<file path="src/rtl/pwl_act_pkg.sv">
// ============================================================================
//  Module   : pwl_act_pkg
//  Brief    : Shared encodings and constants for the piecewise-linear
//             sigmoid/tanh activation pipeline.
//  Revision : 1.0 - initial release
// ============================================================================
`default_nettype none

package pwl_act_pkg;

    typedef enum logic {
        MODE_SIGMOID = 1'b0,
        MODE_TANH    = 1'b1
    } mode_e;

    typedef enum logic [1:0] {
        SEG_0 = 2'd0,
        SEG_1 = 2'd1,
        SEG_2 = 2'd2,
        SEG_3 = 2'd3
    } seg_e;

    // Breakpoints and saturation limit in quarter units, so 2.25 stays exact
    // even when the input has a single fractional bit.
    localparam int c_bp1_q2 = 4;   // 1.0
    localparam int c_bp2_q2 = 9;   // 2.25
    localparam int c_bp3_q2 = 12;  // 3.0
    localparam int c_sat_q2 = 16;  // 4.0

    localparam int c_shift_seg0 = 2;
    localparam int c_shift_seg1 = 3;
    localparam int c_shift_seg2 = 4;
    localparam int c_shift_seg3 = 5;

    // Intercepts with 11 fractional bits
    localparam int c_icpt_frac = 11;
    localparam int c_icpt_seg0 = 1024;  // 0.5
    localparam int c_icpt_seg1 = 1286;  // 0.6279296875
    localparam int c_icpt_seg2 = 1570;  // 0.7666015625
    localparam int c_icpt_seg3 = 1760;  // 0.859375

    function automatic int seg_shift(input seg_e seg);
        case (seg)
            SEG_0:   return c_shift_seg0;
            SEG_1:   return c_shift_seg1;
            SEG_2:   return c_shift_seg2;
            default: return c_shift_seg3;
        endcase
    endfunction

    function automatic int seg_icpt(input seg_e seg);
        case (seg)
            SEG_0:   return c_icpt_seg0;
            SEG_1:   return c_icpt_seg1;
            SEG_2:   return c_icpt_seg2;
            default: return c_icpt_seg3;
        endcase
    endfunction

    // Enough fractional bits to hold a/32 exactly and the 11-bit intercepts
    function automatic int calc_prec(input int frac);
        return (frac + 6 > c_icpt_frac) ? frac + 6 : c_icpt_frac;
    endfunction

endpackage

`default_nettype wire

</file>
<file path="src/rtl/pwl_seg_eval.sv">
// ============================================================================
//  Module   : pwl_seg_eval
//  Brief    : Combinational segment evaluator f = a / 2^shift + intercept,
//             exact at PREC fractional bits.
//  Revision : 1.0 - initial release
// ============================================================================
`default_nettype none

module pwl_seg_eval
    import pwl_act_pkg::*;
#(
    parameter int IN_W = 8,
    parameter int PREC = 11
) (
    input  logic [IN_W-2:0] i_a,
    input  seg_e            i_seg,
    output logic [PREC+1:0] o_f
);

    localparam int c_frac = IN_W - 3;

    logic [PREC+1:0] w_a_p;
    logic [PREC+1:0] w_icpt;

    assign w_a_p = {i_a, {(PREC - c_frac){1'b0}}};

    always_comb begin
        w_icpt = (PREC + 2)'(seg_icpt(i_seg)) << (PREC - c_icpt_frac);
        o_f    = (w_a_p >> seg_shift(i_seg)) + w_icpt;
    end

endmodule

`default_nettype wire

</file>
<file path="src/rtl/pwl_act_pipe.sv">
// ============================================================================
//  Module   : pwl_act_pipe
//  Brief    : 3-stage piecewise-linear sigmoid/tanh unit with valid/ready on
//             both sides and a global stall.
//  Revision : 1.0 - initial release
// ============================================================================
`default_nettype none

module pwl_act_pipe
    import pwl_act_pkg::*;
#(
    parameter int IN_W  = 8,
    parameter int OUT_W = 16
) (
    input  logic             clk,
    input  logic             rst,
    input  logic             i_in_valid,
    output logic             o_in_ready,
    input  logic [IN_W-1:0]  i_x,
    input  logic             i_mode,
    output logic             o_out_valid,
    input  logic             i_out_ready,
    output logic [OUT_W-1:0] o_y,
    output logic             o_sat
);

    localparam int c_frac = IN_W - 3;
    localparam int c_prec = calc_prec(c_frac);
    localparam int c_fw   = c_prec + 2;
    localparam int c_vw   = c_prec + OUT_W + 4;
    localparam int c_shl  = (OUT_W - 1 > c_prec) ? (OUT_W - 1 - c_prec) : 0;
    localparam int c_shr  = (c_prec > OUT_W - 1) ? (c_prec - (OUT_W - 1)) : 0;

    localparam logic [IN_W+2:0]        c_sat_lim = (IN_W + 3)'(c_sat_q2 << c_frac);
    localparam logic [IN_W:0]          c_bp1     = (IN_W + 1)'(c_bp1_q2 << c_frac);
    localparam logic [IN_W:0]          c_bp2     = (IN_W + 1)'(c_bp2_q2 << c_frac);
    localparam logic [IN_W:0]          c_bp3     = (IN_W + 1)'(c_bp3_q2 << c_frac);
    localparam logic signed [c_vw-1:0] c_one     = c_vw'(1) << c_prec;

    logic w_en;

    logic            w_neg;
    logic [IN_W:0]   w_ext;
    logic [IN_W:0]   w_mag;
    logic [IN_W:0]   w_a_raw;
    logic [IN_W+2:0] w_a_raw4;
    logic            w_sat;
    logic [IN_W-2:0] w_a;
    logic [IN_W:0]   w_a4;
    seg_e            w_seg;

    logic            r_s1_valid;
    logic [IN_W-2:0] r_s1_a;
    seg_e            r_s1_seg;
    logic            r_s1_neg;
    mode_e           r_s1_mode;
    logic            r_s1_sat;

    logic [c_fw-1:0] w_f;

    logic            r_s2_valid;
    logic [c_fw-1:0] r_s2_f;
    logic            r_s2_neg;
    mode_e           r_s2_mode;
    logic            r_s2_sat;

    logic signed [c_vw-1:0] w_f_s;
    logic signed [c_vw-1:0] w_t;
    logic signed [c_vw-1:0] w_v;
    logic [OUT_W-1:0]       w_y;

    logic             r_out_valid;
    logic [OUT_W-1:0] r_y;
    logic             r_sat;

    // One stall signal for the whole pipe: bubbles are carried, never squeezed
    assign w_en        = !r_out_valid || i_out_ready;
    assign o_in_ready  = w_en;
    assign o_out_valid = r_out_valid;
    assign o_y         = r_y;
    assign o_sat       = r_sat;

    // Operand fold: magnitude, tanh doubling, clamp just below 4.0, segment pick
    always_comb begin
        w_neg    = i_x[IN_W-1];
        w_ext    = {i_x[IN_W-1], i_x};
        w_mag    = w_neg ? -w_ext : w_ext;
        w_a_raw  = (mode_e'(i_mode) == MODE_TANH) ? {w_mag[IN_W-1:0], 1'b0} : w_mag;
        w_a_raw4 = {w_a_raw, 2'b00};
        w_sat    = (w_a_raw4 >= c_sat_lim);
        w_a      = w_sat ? '1 : w_a_raw[IN_W-2:0];
        w_a4     = {w_a, 2'b00};
        w_seg    = SEG_0;
        if (w_a4 >= c_bp3) begin
            w_seg = SEG_3;
        end else if (w_a4 >= c_bp2) begin
            w_seg = SEG_2;
        end else if (w_a4 >= c_bp1) begin
            w_seg = SEG_1;
        end
    end

    pwl_seg_eval #(
        .IN_W (IN_W),
        .PREC (c_prec)
    ) u_seg_eval (
        .i_a   (r_s1_a),
        .i_seg (r_s1_seg),
        .o_f   (w_f)
    );

    // Sign/mode fold, then floor by dropping low bits of the signed value
    always_comb begin
        w_f_s = $signed(c_vw'(r_s2_f));
        w_t   = (w_f_s <<< 1) - c_one;
        if (r_s2_mode == MODE_TANH) begin
            w_v = r_s2_neg ? -w_t : w_t;
        end else begin
            w_v = r_s2_neg ? (c_one - w_f_s) : w_f_s;
        end
        w_y = OUT_W'((w_v <<< c_shl) >>> c_shr);
    end

    always_ff @(posedge clk) begin
        if (rst) begin
            r_s1_valid  <= 1'b0;
            r_s1_a      <= '0;
            r_s1_seg    <= SEG_0;
            r_s1_neg    <= 1'b0;
            r_s1_mode   <= MODE_SIGMOID;
            r_s1_sat    <= 1'b0;
            r_s2_valid  <= 1'b0;
            r_s2_f      <= '0;
            r_s2_neg    <= 1'b0;
            r_s2_mode   <= MODE_SIGMOID;
            r_s2_sat    <= 1'b0;
            r_out_valid <= 1'b0;
            r_y         <= '0;
            r_sat       <= 1'b0;
        end else if (w_en) begin
            r_s1_valid  <= i_in_valid;
            r_s1_a      <= w_a;
            r_s1_seg    <= w_seg;
            r_s1_neg    <= w_neg;
            r_s1_mode   <= mode_e'(i_mode);
            r_s1_sat    <= w_sat;
            r_s2_valid  <= r_s1_valid;
            r_s2_f      <= w_f;
            r_s2_neg    <= r_s1_neg;
            r_s2_mode   <= r_s1_mode;
            r_s2_sat    <= r_s1_sat;
            r_out_valid <= r_s2_valid;
            r_y         <= w_y;
            r_sat       <= r_s2_sat;
        end
    end

endmodule

`default_nettype wire

</file>
<file path="config.mk">
export PLATFORM = ihp-sg13g2
export DESIGN_NAME = pwl_act_pipe
export DESIGN_NICKNAME = d
export VERILOG_FILES = /design/src/rtl/pwl_act_pkg.sv /design/src/rtl/pwl_seg_eval.sv /design/src/rtl/pwl_act_pipe.sv
export SDC_FILE = /design/constraint.sdc
export NUM_CORES = 1
export LEC_CHECK = 0
export BUFFER_PORTS_ARGS = -buffer_cell sg13g2_buf_4
export CORE_UTILIZATION = 40
export CTS_CLUSTER_DIAMETER = 80
export DETAILED_ROUTE_END_ITERATION = 10
export PLACE_DENSITY = 0.7
export SYNTH_ARGS = -nofsm -noshare
export SYNTH_HDL_FRONTEND = slang
export SYNTH_SLANG_ARGS = --single-unit
</file>
<file path="constraint.sdc">
create_clock -name clk -period 1.3 [get_ports clk]
set_clock_uncertainty 0.1 [all_clocks]
set_input_delay 0.195 -clock clk [delete_from_list [all_inputs] [get_ports clk]]
set_output_delay 0.195 -clock clk [all_outputs]
set_load 0.005 [all_outputs]
</file>
Word-level counts from Yosys, hierarchy flattened
Index checks and enable logic that the tools add are counted.
W data, S select, Z words.
{"block": "totals", "register_bits": 43, "in_bits": 13, "out_inout_bits": 19}
{"block": "classes", "addsub": 5, "order_cmp": 4, "eq_ne": 2, "n_shift": 1, "n_mux": 11, "n_reduce_logical": 3}
{"operator": "$mux W12", "n": 3}
{"operator": "$pmux W10 S3", "n": 1}
{"operator": "$ge A9 B9 Y1 const B", "n": 2}
{"operator": "$mux W9", "n": 2}
{"operator": "$shr A13 B3 Y12", "n": 1}
{"operator": "$add A12 B11 Y12", "n": 1}
{"operator": "$neg A12 Y12", "n": 1}
{"operator": "$sub A12 B12 Y12 const A", "n": 1}
{"operator": "$sub A12 B12 Y12 const B", "n": 1}
{"operator": "$ge A11 B10 Y1 const B", "n": 1}
{"operator": "$ge A9 B8 Y1 const B", "n": 1}
{"operator": "$neg A9 Y9", "n": 1}
{"operator": "$pmux W3 S3", "n": 1}
{"operator": "$mux W7", "n": 1}
{"operator": "$mux W2", "n": 2}
{"operator": "$eq A2 B1 Y1 const B", "n": 1}
{"operator": "$eq A2 B2 Y1 const B", "n": 1}
{"operator": "$logic_not A2 Y1", "n": 1}
{"operator": "$logic_not A1 Y1", "n": 1}
{"operator": "$logic_or A1 B1 Y1", "n": 1}
{"operator": "$mux W1", "n": 1}

Longest topological paths before layout
Gate-level depths: netlist of the first run.
{"block": "depth", "word_depth": 9, "ltp_mapped": 8, "mapped_depth_nobuf": 6}

Cells and area by module
A second synthesis of the first run with hierarchy kept.
{"block": "unflattened", "hier_cells": 428, "hier_area_um2": 5733.2}
{"module": "pwl_act_pipe", "instances": 1, "cells_per_inst": 360, "area_per_inst_um2": 5003.8}
{"module": "pwl_seg_eval", "instances": 1, "cells_per_inst": 68, "area_per_inst_um2": 729.4}

Least setup slack after synthesis of the first run
Ideal clock, no wire load.
{"block": "synth_path", "path_type": "input port to flip-flop", "startpoint": "input port i_x[2]", "endpoint": "register r_s1_seg[0]", "arrival_time_ns": 1.070, "required_ns": 1.083, "slack_ns": 0.013, "cell_stages": 6, "cell_sequence": "nor4_2 > nand2b_1 > and3_1 > or3_1 > a221oi_1 > a21o_1"}
{"block": "synth_between", "elab_chain_len": 9, "word_cells_on_any_way": 11, "classes_between": "add/sub: 1; order compare: 4; mux: 6"}
{"item": "start, declared", "line_no": "pwl_act_pipe.sv:19", "text": "input logic [IN_W-1:0] i_x,"}
{"item": "$neg A9 Y9", "line_no": "pwl_act_pipe.sv:87", "text": "w_mag = w_neg ? -w_ext : w_ext;"}
{"item": "$mux W9 (*)", "line_no": "pwl_act_pipe.sv:87"}
{"item": "$mux W9 (*)", "line_no": "pwl_act_pipe.sv:88", "text": "w_a_raw = (mode_e'(i_mode) == MODE_TANH) ? {w_mag[IN_W-1:0], 1'b0} : w_mag;"}
{"item": "$ge A11 B10 Y1", "line_no": "pwl_act_pipe.sv:90", "text": "w_sat = (w_a_raw4 >= c_sat_lim);"}
{"item": "$mux W7 (*)", "line_no": "pwl_act_pipe.sv:91", "text": "w_a = w_sat ? '1 : w_a_raw[IN_W-2:0];"}
{"item": "$ge A9 B8 Y1", "line_no": "pwl_act_pipe.sv:98", "text": "end else if (w_a4 >= c_bp1) begin"}
{"item": "$mux W1", "line_no": "pwl_act_pipe.sv:98"}
{"item": "$mux W2", "line_no": "pwl_act_pipe.sv:96", "text": "end else if (w_a4 >= c_bp2) begin"}
{"item": "$mux W2 (*)", "line_no": "pwl_act_pipe.sv:94", "text": "if (w_a4 >= c_bp3) begin"}
{"item": "end signal, assigned", "line_no": "pwl_act_pipe.sv:143", "text": "r_s1_seg <= w_seg;"}
{"item": "end, declared", "line_no": "pwl_act_pipe.sv:54", "text": "seg_e r_s1_seg;"}
Mark *: on every way between the ends. The rest lies on a longest branch, timed or not.
A chain may end at the register's enable or synchronous reset.

Worst setup path in the final report of the first run
{"block": "layout_path", "startpoint": "register r_s2_f[1]", "endpoint": "register r_y[12], in the netlist o_y[12]"}
{"block": "layout_between", "elab_chain_len": 4, "word_cells_on_any_way": 6, "classes_between": "add/sub: 3; mux: 3"}
{"item": "start, declared", "line_no": "pwl_act_pipe.sv:62", "text": "logic [c_fw-1:0] r_s2_f;"}
{"item": "start signal, assigned", "line_no": "pwl_act_pipe.sv:148", "text": "r_s2_f <= w_f;"}
{"item": "$sub A12 B12 Y12", "line_no": "pwl_act_pipe.sv:115", "text": "w_t = (w_f_s <<< 1) - c_one;"}
{"item": "$neg A12 Y12", "line_no": "pwl_act_pipe.sv:117", "text": "w_v = r_s2_neg ? -w_t : w_t;"}
{"item": "$mux W12", "line_no": "pwl_act_pipe.sv:117"}
{"item": "$mux W12 (*)", "line_no": "pwl_act_pipe.sv:116", "text": "if (r_s2_mode == MODE_TANH) begin"}
{"item": "end signal, assigned", "line_no": "pwl_act_pipe.sv:153", "text": "r_y <= w_y;"}
{"item": "end, declared", "line_no": "pwl_act_pipe.sv:73", "text": "logic [OUT_W-1:0] r_y;"}
Marked as above.

==> qor.txt, run 1 <==
GR Layer Usage Metal2 = 16.3%
RSZ-0062 raised after global routing = yes
clock buffer depth = 2
I/O Buffers = 27
cell area power density = 491 mW/mm^2
Metal4 GRT Util = 0.192%
commonest non-fill, non-tap cell in the layout = buf_1
Post-Syn Instances = 366
Post-Route WL = 9640 um
WP data arrival = 1.29 ns
critical path class = reg -> reg
drc violations = 0
initial DRC count = 206
Post-CTS Hold Buffers = 0
CTS tree = built
IO Pins = 32
TritonRoute pass-1 iters = 4
vias post-DR = 2802
diode count = 0
Yosys cell types = 32
core area = 0.0123 mm^2
effective utilization at floorplan = 41.1%
Well Taps = 0
largest net degree at the start of global routing = 9
critical path fanouts, max = 4
Metal3 usage = 9.27%
GP Congestion = 0.477
clk sinks = 42
Mapped Area = 0.00504 mm^2
Hold Path Class = in -> reg
dpl ws = -0.0799 ns
gr ovfl total = 0
crit end category = flip-flop
Post-DRT Antenna Nets = 0
CTS buffer count = 9
DP HPWL = 7580 um
chip width = 147 um
GRT Max-Usage Layer = Metal2
final worst-path cycle share = 98.7%
status = completed
max-fanout violation count = 0
Worst-Margin Slew = 0.242 ns
Layout area overhead = 25.7%
share of cells above drive strength 1 = 12.0%
crit start category = flip-flop
TNS Setup = 0 ns
# nets final = 509
Fin. Hold Viols = 0
Main synth FF type = dfrbpq_1
first-pass GRT wire length = 15900 um
synthesized area per cell = 13.8 um^2
H-tree depth = 3
Pleak = 397 nW
achievable frequency = 779 MHz
R2R depth = 7
vias per cell = 5.60
clock latency on the worst-skew pair = 0.23 ns
chip height = 147 um
Die Area = 0.0217 mm^2
maxcap violations = 0
initial antenna violation count = 0
gr usage total = 6.23%
warning count from the yosys run = 1
Setup WS post-layout = 0.0164 ns
clock-pin slew on the worst setup and hold paths = 0.05 ns
WHS Path Cells = 2
clock root cell = buf_4
Seq cells post-synth = 42
Final min period = 1.28 ns
Final Slew Violations = 0
cell row count = 29
VDD IR-drop max = 6.86 mV
vias in the first global route = 2705
sequential share of the synthesized area = 40.8%
WL/cell = 19.3 um
commonest non-fill, non-tap cells in the layout = buf_1, a21oi_1, tiehi
# setup viols final = 0
Crit path required time = 1.31 ns
worst rel slew slack = 90.3%
## final timing paths
| kind | start | to | slack (ns) |
|---|---|---|---|
| worst max-delay path | r_s2_f[1]$_SDFFE_PP0P_ | o_y[12]$_SDFFE_PP0P_ | 0.02 |
| worst min-delay path | rst | o_y[8]$_SDFFE_PP0P_ | 0.02 |
| worst max register to register | r_s2_f[1]$_SDFFE_PP0P_ | o_y[12]$_SDFFE_PP0P_ | 0.02 |
| worst min register to register | o_y[4]$_SDFFE_PP0P_ | o_y[4]$_SDFFE_PP0P_ | 0.18 |
## cell usage after synthesis (2+ instances only)
cell,instances,area (um^2)
a21oi_1,49,445
dfrbpq_1,42,2060
nand2_1,36,261
nor2_1,36,261
o21ai_1,29,263
buf_1,25,181
nand2b_1,16,145
nor2b_1,15,136
a21o_1,14,178
inv_1,13,70.8
nor3_1,13,118
nand3_1,12,109
a221oi_1,11,160
or2_1,7,63.5
a22oi_1,5,54.2
and2_1,5,45.4
and3_1,5,63.5
mux2_1,5,90.7
nor4_1,5,54.4
or3_1,5,63.5
nand3b_1,4,50.8
nand4_1,3,32.7
or4_1,2,29.0
## critical path, cell delays in order (launching register included)
cell and delay, ns:
dfrbpq_2 0.20, or4_1 0.22, or3_1 0.20, buf_2 0.10
a21oi_2 0.07, o21ai_1 0.06, nor4_1 0.11, a21o_1 0.10
## cells by family after synthesis
kind of cell	synth area share, %
compound gates	21.8
xor+xnor	0.576
mux	1.80
other cells	0.288
buf+inv	5.47
flops	40.8
simple gates	29.3
## final cells by class
| class | count | area [um^2] |
|---|---|---|
| Sequential cell | 42 | 2060 |
| Clock buffer | 9 | 131 |
| Fill cell | 729 | 5920 |
| Clock inverter | 6 | 32.7 |
| Tie cell | 46 | 334 |
| Inverter | 13 | 70.8 |
| Timing Repair Buffer | 102 | 982 |
| Multi-Input combinational cell | 282 | 2730 |
## state kept, by name, indices dropped and copies added, names as in the netlist
name and flops:
r_s2_f 11, r_s2_neg 1, o_y 12, r_s2_valid 1, r_s2_sat 1, r_s1_neg 1
o_out_valid 1, r_s1_mode 1, r_s1_sat 1, r_s1_valid 1, r_s2_mode 1, r_s1_seg 2
o_sat 1, r_s1_a 7
## per-stage QoR
stage	hold slack [ns]	instance area (um^2)	power, mW	cells	util, %
final	0.0172	6340	3.11	500	51.7
after global routing	0.000964	6340	3.28	500	51.7
after CTS	0.00967	6280	3.11	496	51.3
after detailed placement	0.170	6100	2.53	480	49.8
after global placement	0.166	6090	2.51	479	49.7
after floorplan	0.163	5360	2.31	410	-
## power by group
part / switching (mW) / total [mW] / internal, mW
sequential: 0.0555 / 1.93 / 1.87
clock: 0.304 / 0.573 / 0.268
combinational: 0.317 / 0.608 / 0.291
## routing by layer
metal	routed length [um]	part of all wire [%]
Metal5	0	0
Metal3	4050	42
Metal2	5210	54
Metal4	390	4.0
## repair_timing
action	in CTS	in global routing
pin swaps	0	8
endpoints found under the setup margin	1	6
resized for setup	2	7
setup buffers	1	4
Power figures use the tool's default switching activity.
==> run 2, diff against run 1 <==
--- a/config.mk
+++ b/config.mk
@@ -6,6 +6,7 @@
 export NUM_CORES = 1
 export LEC_CHECK = 0
 export BUFFER_PORTS_ARGS = -buffer_cell sg13g2_buf_4
+export CORE_MARGIN = 30
 export CORE_UTILIZATION = 40
 export CTS_CLUSTER_DIAMETER = 80
 export DETAILED_ROUTE_END_ITERATION = 10
==> constraint.sdc (replaced) <==
create_clock -name clk -period 1.3 [get_ports clk]
set_clock_uncertainty 0.1 [all_clocks]
set_input_delay 0.195 -clock clk [delete_from_list [all_inputs] [get_ports clk]]
set_output_delay 0.195 -clock clk [all_outputs]
set_load 0.05 [all_outputs]
==> qor.txt, run 2 (synthesis results as in run 1) <==
DP Area = 0.00608 mm^2
Layout area overhead = 25.1%
WL/cell = 20.6 um
vias post-DR = 2830
initial antenna violation count = 0
WP data arrival = 1.30 ns
worst-case hold path end point = o_y[8]$_SDFFE_PP0P_
critical path fanouts, max = 3
clock-pin slew on the worst setup and hold paths = 0.05 ns
Worst Hold Slack = 0.0229 ns
DP HPWL = 8200 um
first-pass GRT wire length = 16700 um
FF+latch area = 0.00206 mm^2
cell row count = 29
max FFs per register = 12
FF-to-FF End = o_y[13]$_SDFFE_PP0P_
worst rel slew slack = 89.4%
final non-filler cell total = 498
Post-Route WL = 10300 um
# setup viols final = 0
CTS tree = built
Final min period = 1.28 ns
effective utilization at floorplan = 41.1%
Post-CTS Hold Buffers = 0
diode count = 0
chip height = 172 um
commonest non-fill, non-tap cells in the layout = buf_1, a21oi_1, tiehi
Well Taps = 0
Post-DRT Antenna Nets = 0
CTS buffer count = 9
vias per cell = 5.68
Hold Path Class = in -> reg
Worst-Margin Slew = 0.266 ns
Setup WS post-layout = 0.0194 ns
# nets final = 507
Hold Crit Start = rst
area occupied by multi-input gates = 0.00273 mm^2
VDD IR-drop max = 9.76 mV
crit end category = flip-flop
clock buffer depth = 2
Filler Cell Count = 744
cell area power density = 502 mW/mm^2
max-fanout violation count = 0
clk sinks = 42
achievable frequency = 781 MHz
dpl ws = -0.0908 ns
WHS Path Cells = 2
critical path class = reg -> reg
final worst-path cycle share = 98.5%
H-tree depth = 3
gr ovfl total = 0
core area = 0.0123 mm^2
Die Area = 0.0297 mm^2
commonest non-fill, non-tap cell in the layout = buf_1
post-layout util = 51.5%
GP Congestion = 0.494
post-route cell area = 0.00631 mm^2
R2R depth = 6
clock latency on the worst-skew pair = 0.23 ns
drc violations = 0
IO Pins = 32
crit start category = flip-flop
worst reg2reg startpoint = r_s2_f[4]$_SDFFE_PP0P_
initial DRC count = 176
Fin. Hold Viols = 0
chip width = 172 um
Pleak = 395 nW
TritonRoute pass-1 iters = 4
flop-to-flop setup slack = 0.02 ns
RSZ-0062 raised after global routing = yes
Final Slew Violations = 0
post-placement cell count = 480
maxcap violations = 0
clock root cell = buf_4
share of cells above drive strength 1 = 11.8%
Crit path required time = 1.32 ns
I/O Buffers = 27
largest net degree at the start of global routing = 9
gr usage total = 4.91%
status = completed
vias in the first global route = 2861
-- run 2: changes by cell type in the layout (fill, tap and decap cells not counted), sizes merged --
cell,delta
buf,-2
-- run 2: critical path, cell delays in order, from the launching register on --
cell and delay, ns:
dfrbpq_2 0.20, or4_1 0.23, or3_1 0.18, o21ai_1 0.14
xor2_1 0.14, a21oi_1 0.07, a21o_1 0.11
-- run 2: power by group --
part	internal, mW	switching (mW)
Sequential	1.88	0.0551
Combinational	0.287	0.387
Clock	0.268	0.298
Total	2.43	0.739
-- run 2: worst max-delay path by stage --
stage | end | slack [ns] | startpoint
floorplan | r_s1_seg[0]$_SDFFE_PP0P_ | 0.01 | i_x[2]
global placement | r_s1_seg[1]$_SDFFE_PP0P_ | -0.03 | i_x[2]
detailed placement | r_s1_a[4]$_SDFFE_PP0P_ | -0.09 | i_x[2]
CTS | o_y[13]$_SDFFE_PP0P_ | 0.0006 | r_s2_f[1]$_SDFFE_PP0P_
global route | o_y[13]$_SDFFE_PP0P_ | -0.07 | r_s2_f[1]$_SDFFE_PP0P_
finish | o_y[13]$_SDFFE_PP0P_ | 0.02 | r_s2_f[4]$_SDFFE_PP0P_
-- run 2: what timing repair did --
action | CTS | global route
endpoints found under the setup margin | 3 | 7
gates resized for setup | 3 | 8
pin swaps | 1 | 10
setup buffers | 0 | 3
-- run 2: area by class of cell --
cell class | count | share of cell area (%)
Clock buffer | 9 | 2.07
Timing Repair Buffer | 100 | 15.0
Sequential cell | 42 | 32.7
Multi-Input combinational cell | 282 | 43.2
Inverter | 13 | 1.15
Clock inverter | 6 | 0.518
Tie cell | 46 | 5.29
-- run 2: layer usage --
layer   part of all wire [%]  up-vias  wire (um)  GRT usage (%)
Metal1                     -     1531          -              -
Metal3                    43       66       4370           7.52
Metal5                     0        -          0              0
Metal2                    54     1233       5550           12.5
Metal4                   3.5        0        355          0.169
-- run 2: per-stage QoR --
stage	TNS, ns	total power, mW
floorplan	0	2.38
global placement	-0.145	2.58
detailed placement	-0.682	2.60
CTS	0	3.17
global route	-0.187	3.32
finish	0	3.17
==> run 3, diff against run 2 <==
--- a/config.mk
+++ b/config.mk
@@ -10,7 +10,8 @@
 export CORE_UTILIZATION = 40
 export CTS_CLUSTER_DIAMETER = 80
 export DETAILED_ROUTE_END_ITERATION = 10
-export PLACE_DENSITY = 0.7
+export PLACE_DENSITY = 0.69
 export SYNTH_ARGS = -nofsm -noshare
 export SYNTH_HDL_FRONTEND = slang
+export SYNTH_HIERARCHICAL = 1
 export SYNTH_SLANG_ARGS = --single-unit
==> qor.txt, run 3 <==
Metal3 usage = 7.47%
TritonRoute pass-1 iters = 4
Mapped Area = 0.00573 mm^2
core area = 0.0139 mm^2
Post-CTS Hold Buffers = 0
Final Slew Violations = 0
chip height = 180 um
share of cells above drive strength 1 = 10.5%
area occupied by multi-input gates = 0.00318 mm^2
WL/cell = 20.4 um
CTS tree = built
largest net degree at the start of global routing = 9
chip width = 180 um
FF+latch area = 0.00211 mm^2
VDD IR-drop max = 6.46 mV
IO Pins = 32
final non-filler cell total = 544
max-fanout violation count = 0
Layout area overhead = 19.1%
crit start category = flip-flop
CP bufs+invs = 2
GR Layer Usage Metal2 = 12.7%
cell repeated most along the worst path = buf_1
warning count from the yosys run = 4
H-tree depth = 3
critical path fanouts, max = 5
commonest non-fill, non-tap cell in the layout = nand2_1
synthesized area per cell = 13.4 um^2
post-placement cell count = 525
gr usage total = 4.90%
clock-pin slew on the worst setup and hold paths = 0.05 ns
commonest non-fill, non-tap cells in the layout = nand2_1, buf_1, a21oi_1
initial antenna violation count = 0
Worst-Margin Slew = 0.248 ns
clk sinks = 43
DP Area = 0.00658 mm^2
Setup WS post-layout = 0.0597 ns
first-pass GRT wire length = 18600 um
clock buffer depth = 2
achievable frequency = 806 MHz
clock root cell = buf_4
Crit path required time = 1.32 ns
dpl ws = 0.00224 ns
Well Taps = 0
Hold Path Class = in -> reg
CTS buffer count = 9
clock latency on the worst-skew pair = 0.23 ns
vias in the first global route = 3182
diode count = 0
Die Area = 0.0323 mm^2
Post-Syn Instances = 427
cell row count = 31
CP delay by family, top = simple AND/OR/NAND/NOR gates
effective utilization at floorplan = 41.1%
initial DRC count = 162
Post-DRT Antenna Nets = 0
GRT Max-Usage Layer = Metal2
worst rel slew slack = 90.1%
post-route cell area = 0.00682 mm^2
I/O Buffers = 27
GP Congestion = 0.478
Metal4 GRT Util = 0%
Filler Cell Count = 861
Fin. Hold Viols = 0
# nets final = 554
DP HPWL = 8790 um
vias post-DR = 3178
drc violations = 0
Post-Route WL = 11100 um
Final min period = 1.24 ns
critical path class = reg -> reg
gr ovfl total = 0
cell area power density = 474 mW/mm^2
TNS Setup = 0 ns
vias per cell = 5.84
Critical Path Max Stage Delay = 0.30 ns
WP data arrival = 1.26 ns
Pleak = 471 nW
final worst-path cycle share = 95.4%
crit end category = flip-flop
status = completed
CP max-delay cell = or4_1
final total power = 3.23 mW
# setup viols final = 0
maxcap violations = 0
CP cell instances = or4_1, buf_1, nor2_1, buf_1, a221oi_1, a21o_1
-- run 3: path summary, 6_finish.rpt --
path,startpoint,slack (ns),cells after the start,endpoint
min,i_in_valid,0.04,3,r_s1_valid$_SDFFE_PP0P_
max reg2reg,r_s2_f[0]$_SDFFE_PP0P_,0.06,6,o_y[13]$_SDFFE_PP0P_
min reg2reg,o_y[11]$_SDFFE_PP0P_,0.19,2,o_y[11]$_SDFFE_PP0P_
max,r_s2_f[0]$_SDFFE_PP0P_,0.06,6,o_y[13]$_SDFFE_PP0P_
-- run 3: repair_timing --
item                       4_1_cts  5_1_grt
setup endpoints to repair        2        7
setup buffers                    0        5
resized for setup                3        4
pin swaps                        0        3
-- run 3: cell type report --
class	count	share of cell area, %
timing repair buffer	93	13.9
sequential	43	30.9
multi-input combinational	332	46.6
clock buffer	9	1.91
inverter	14	1.14
clock inverter	5	0.399
tie	48	5.11
-- run 3: metrics by stage --
stage               utilization [%]  hold WS [ns]
floorplan                         -         0.170
global placement               47.2         0.177
detailed placement             47.2         0.180
CTS                            48.4        0.0282
global route                   48.9        0.0243
finish                         48.9        0.0388
-- run 3: worst register-to-register path, delay by kind of cell, from the launching register on --
family	cells	stage delay [ns]
compound gates	2	0.24
flops	1	0.20
simple gates	2	0.38
buf+inv	2	0.21
-- run 3: layer usage --
| metal | wire [um] | up-vias |
|---|---|---|
| Metal1 | - | 1699 |
| Metal2 | 5930 | 1402 |
| Metal3 | 4760 | 77 |
| Metal4 | 400 | 0 |
| Metal5 | 0 | - |
-- run 3: where the power goes --
group | switching (mW) | internal [mW]
Combinational | 0.385 | 0.293
Sequential | 0.0714 | 1.92
Clock | 0.301 | 0.266
Total | 0.758 | 2.47
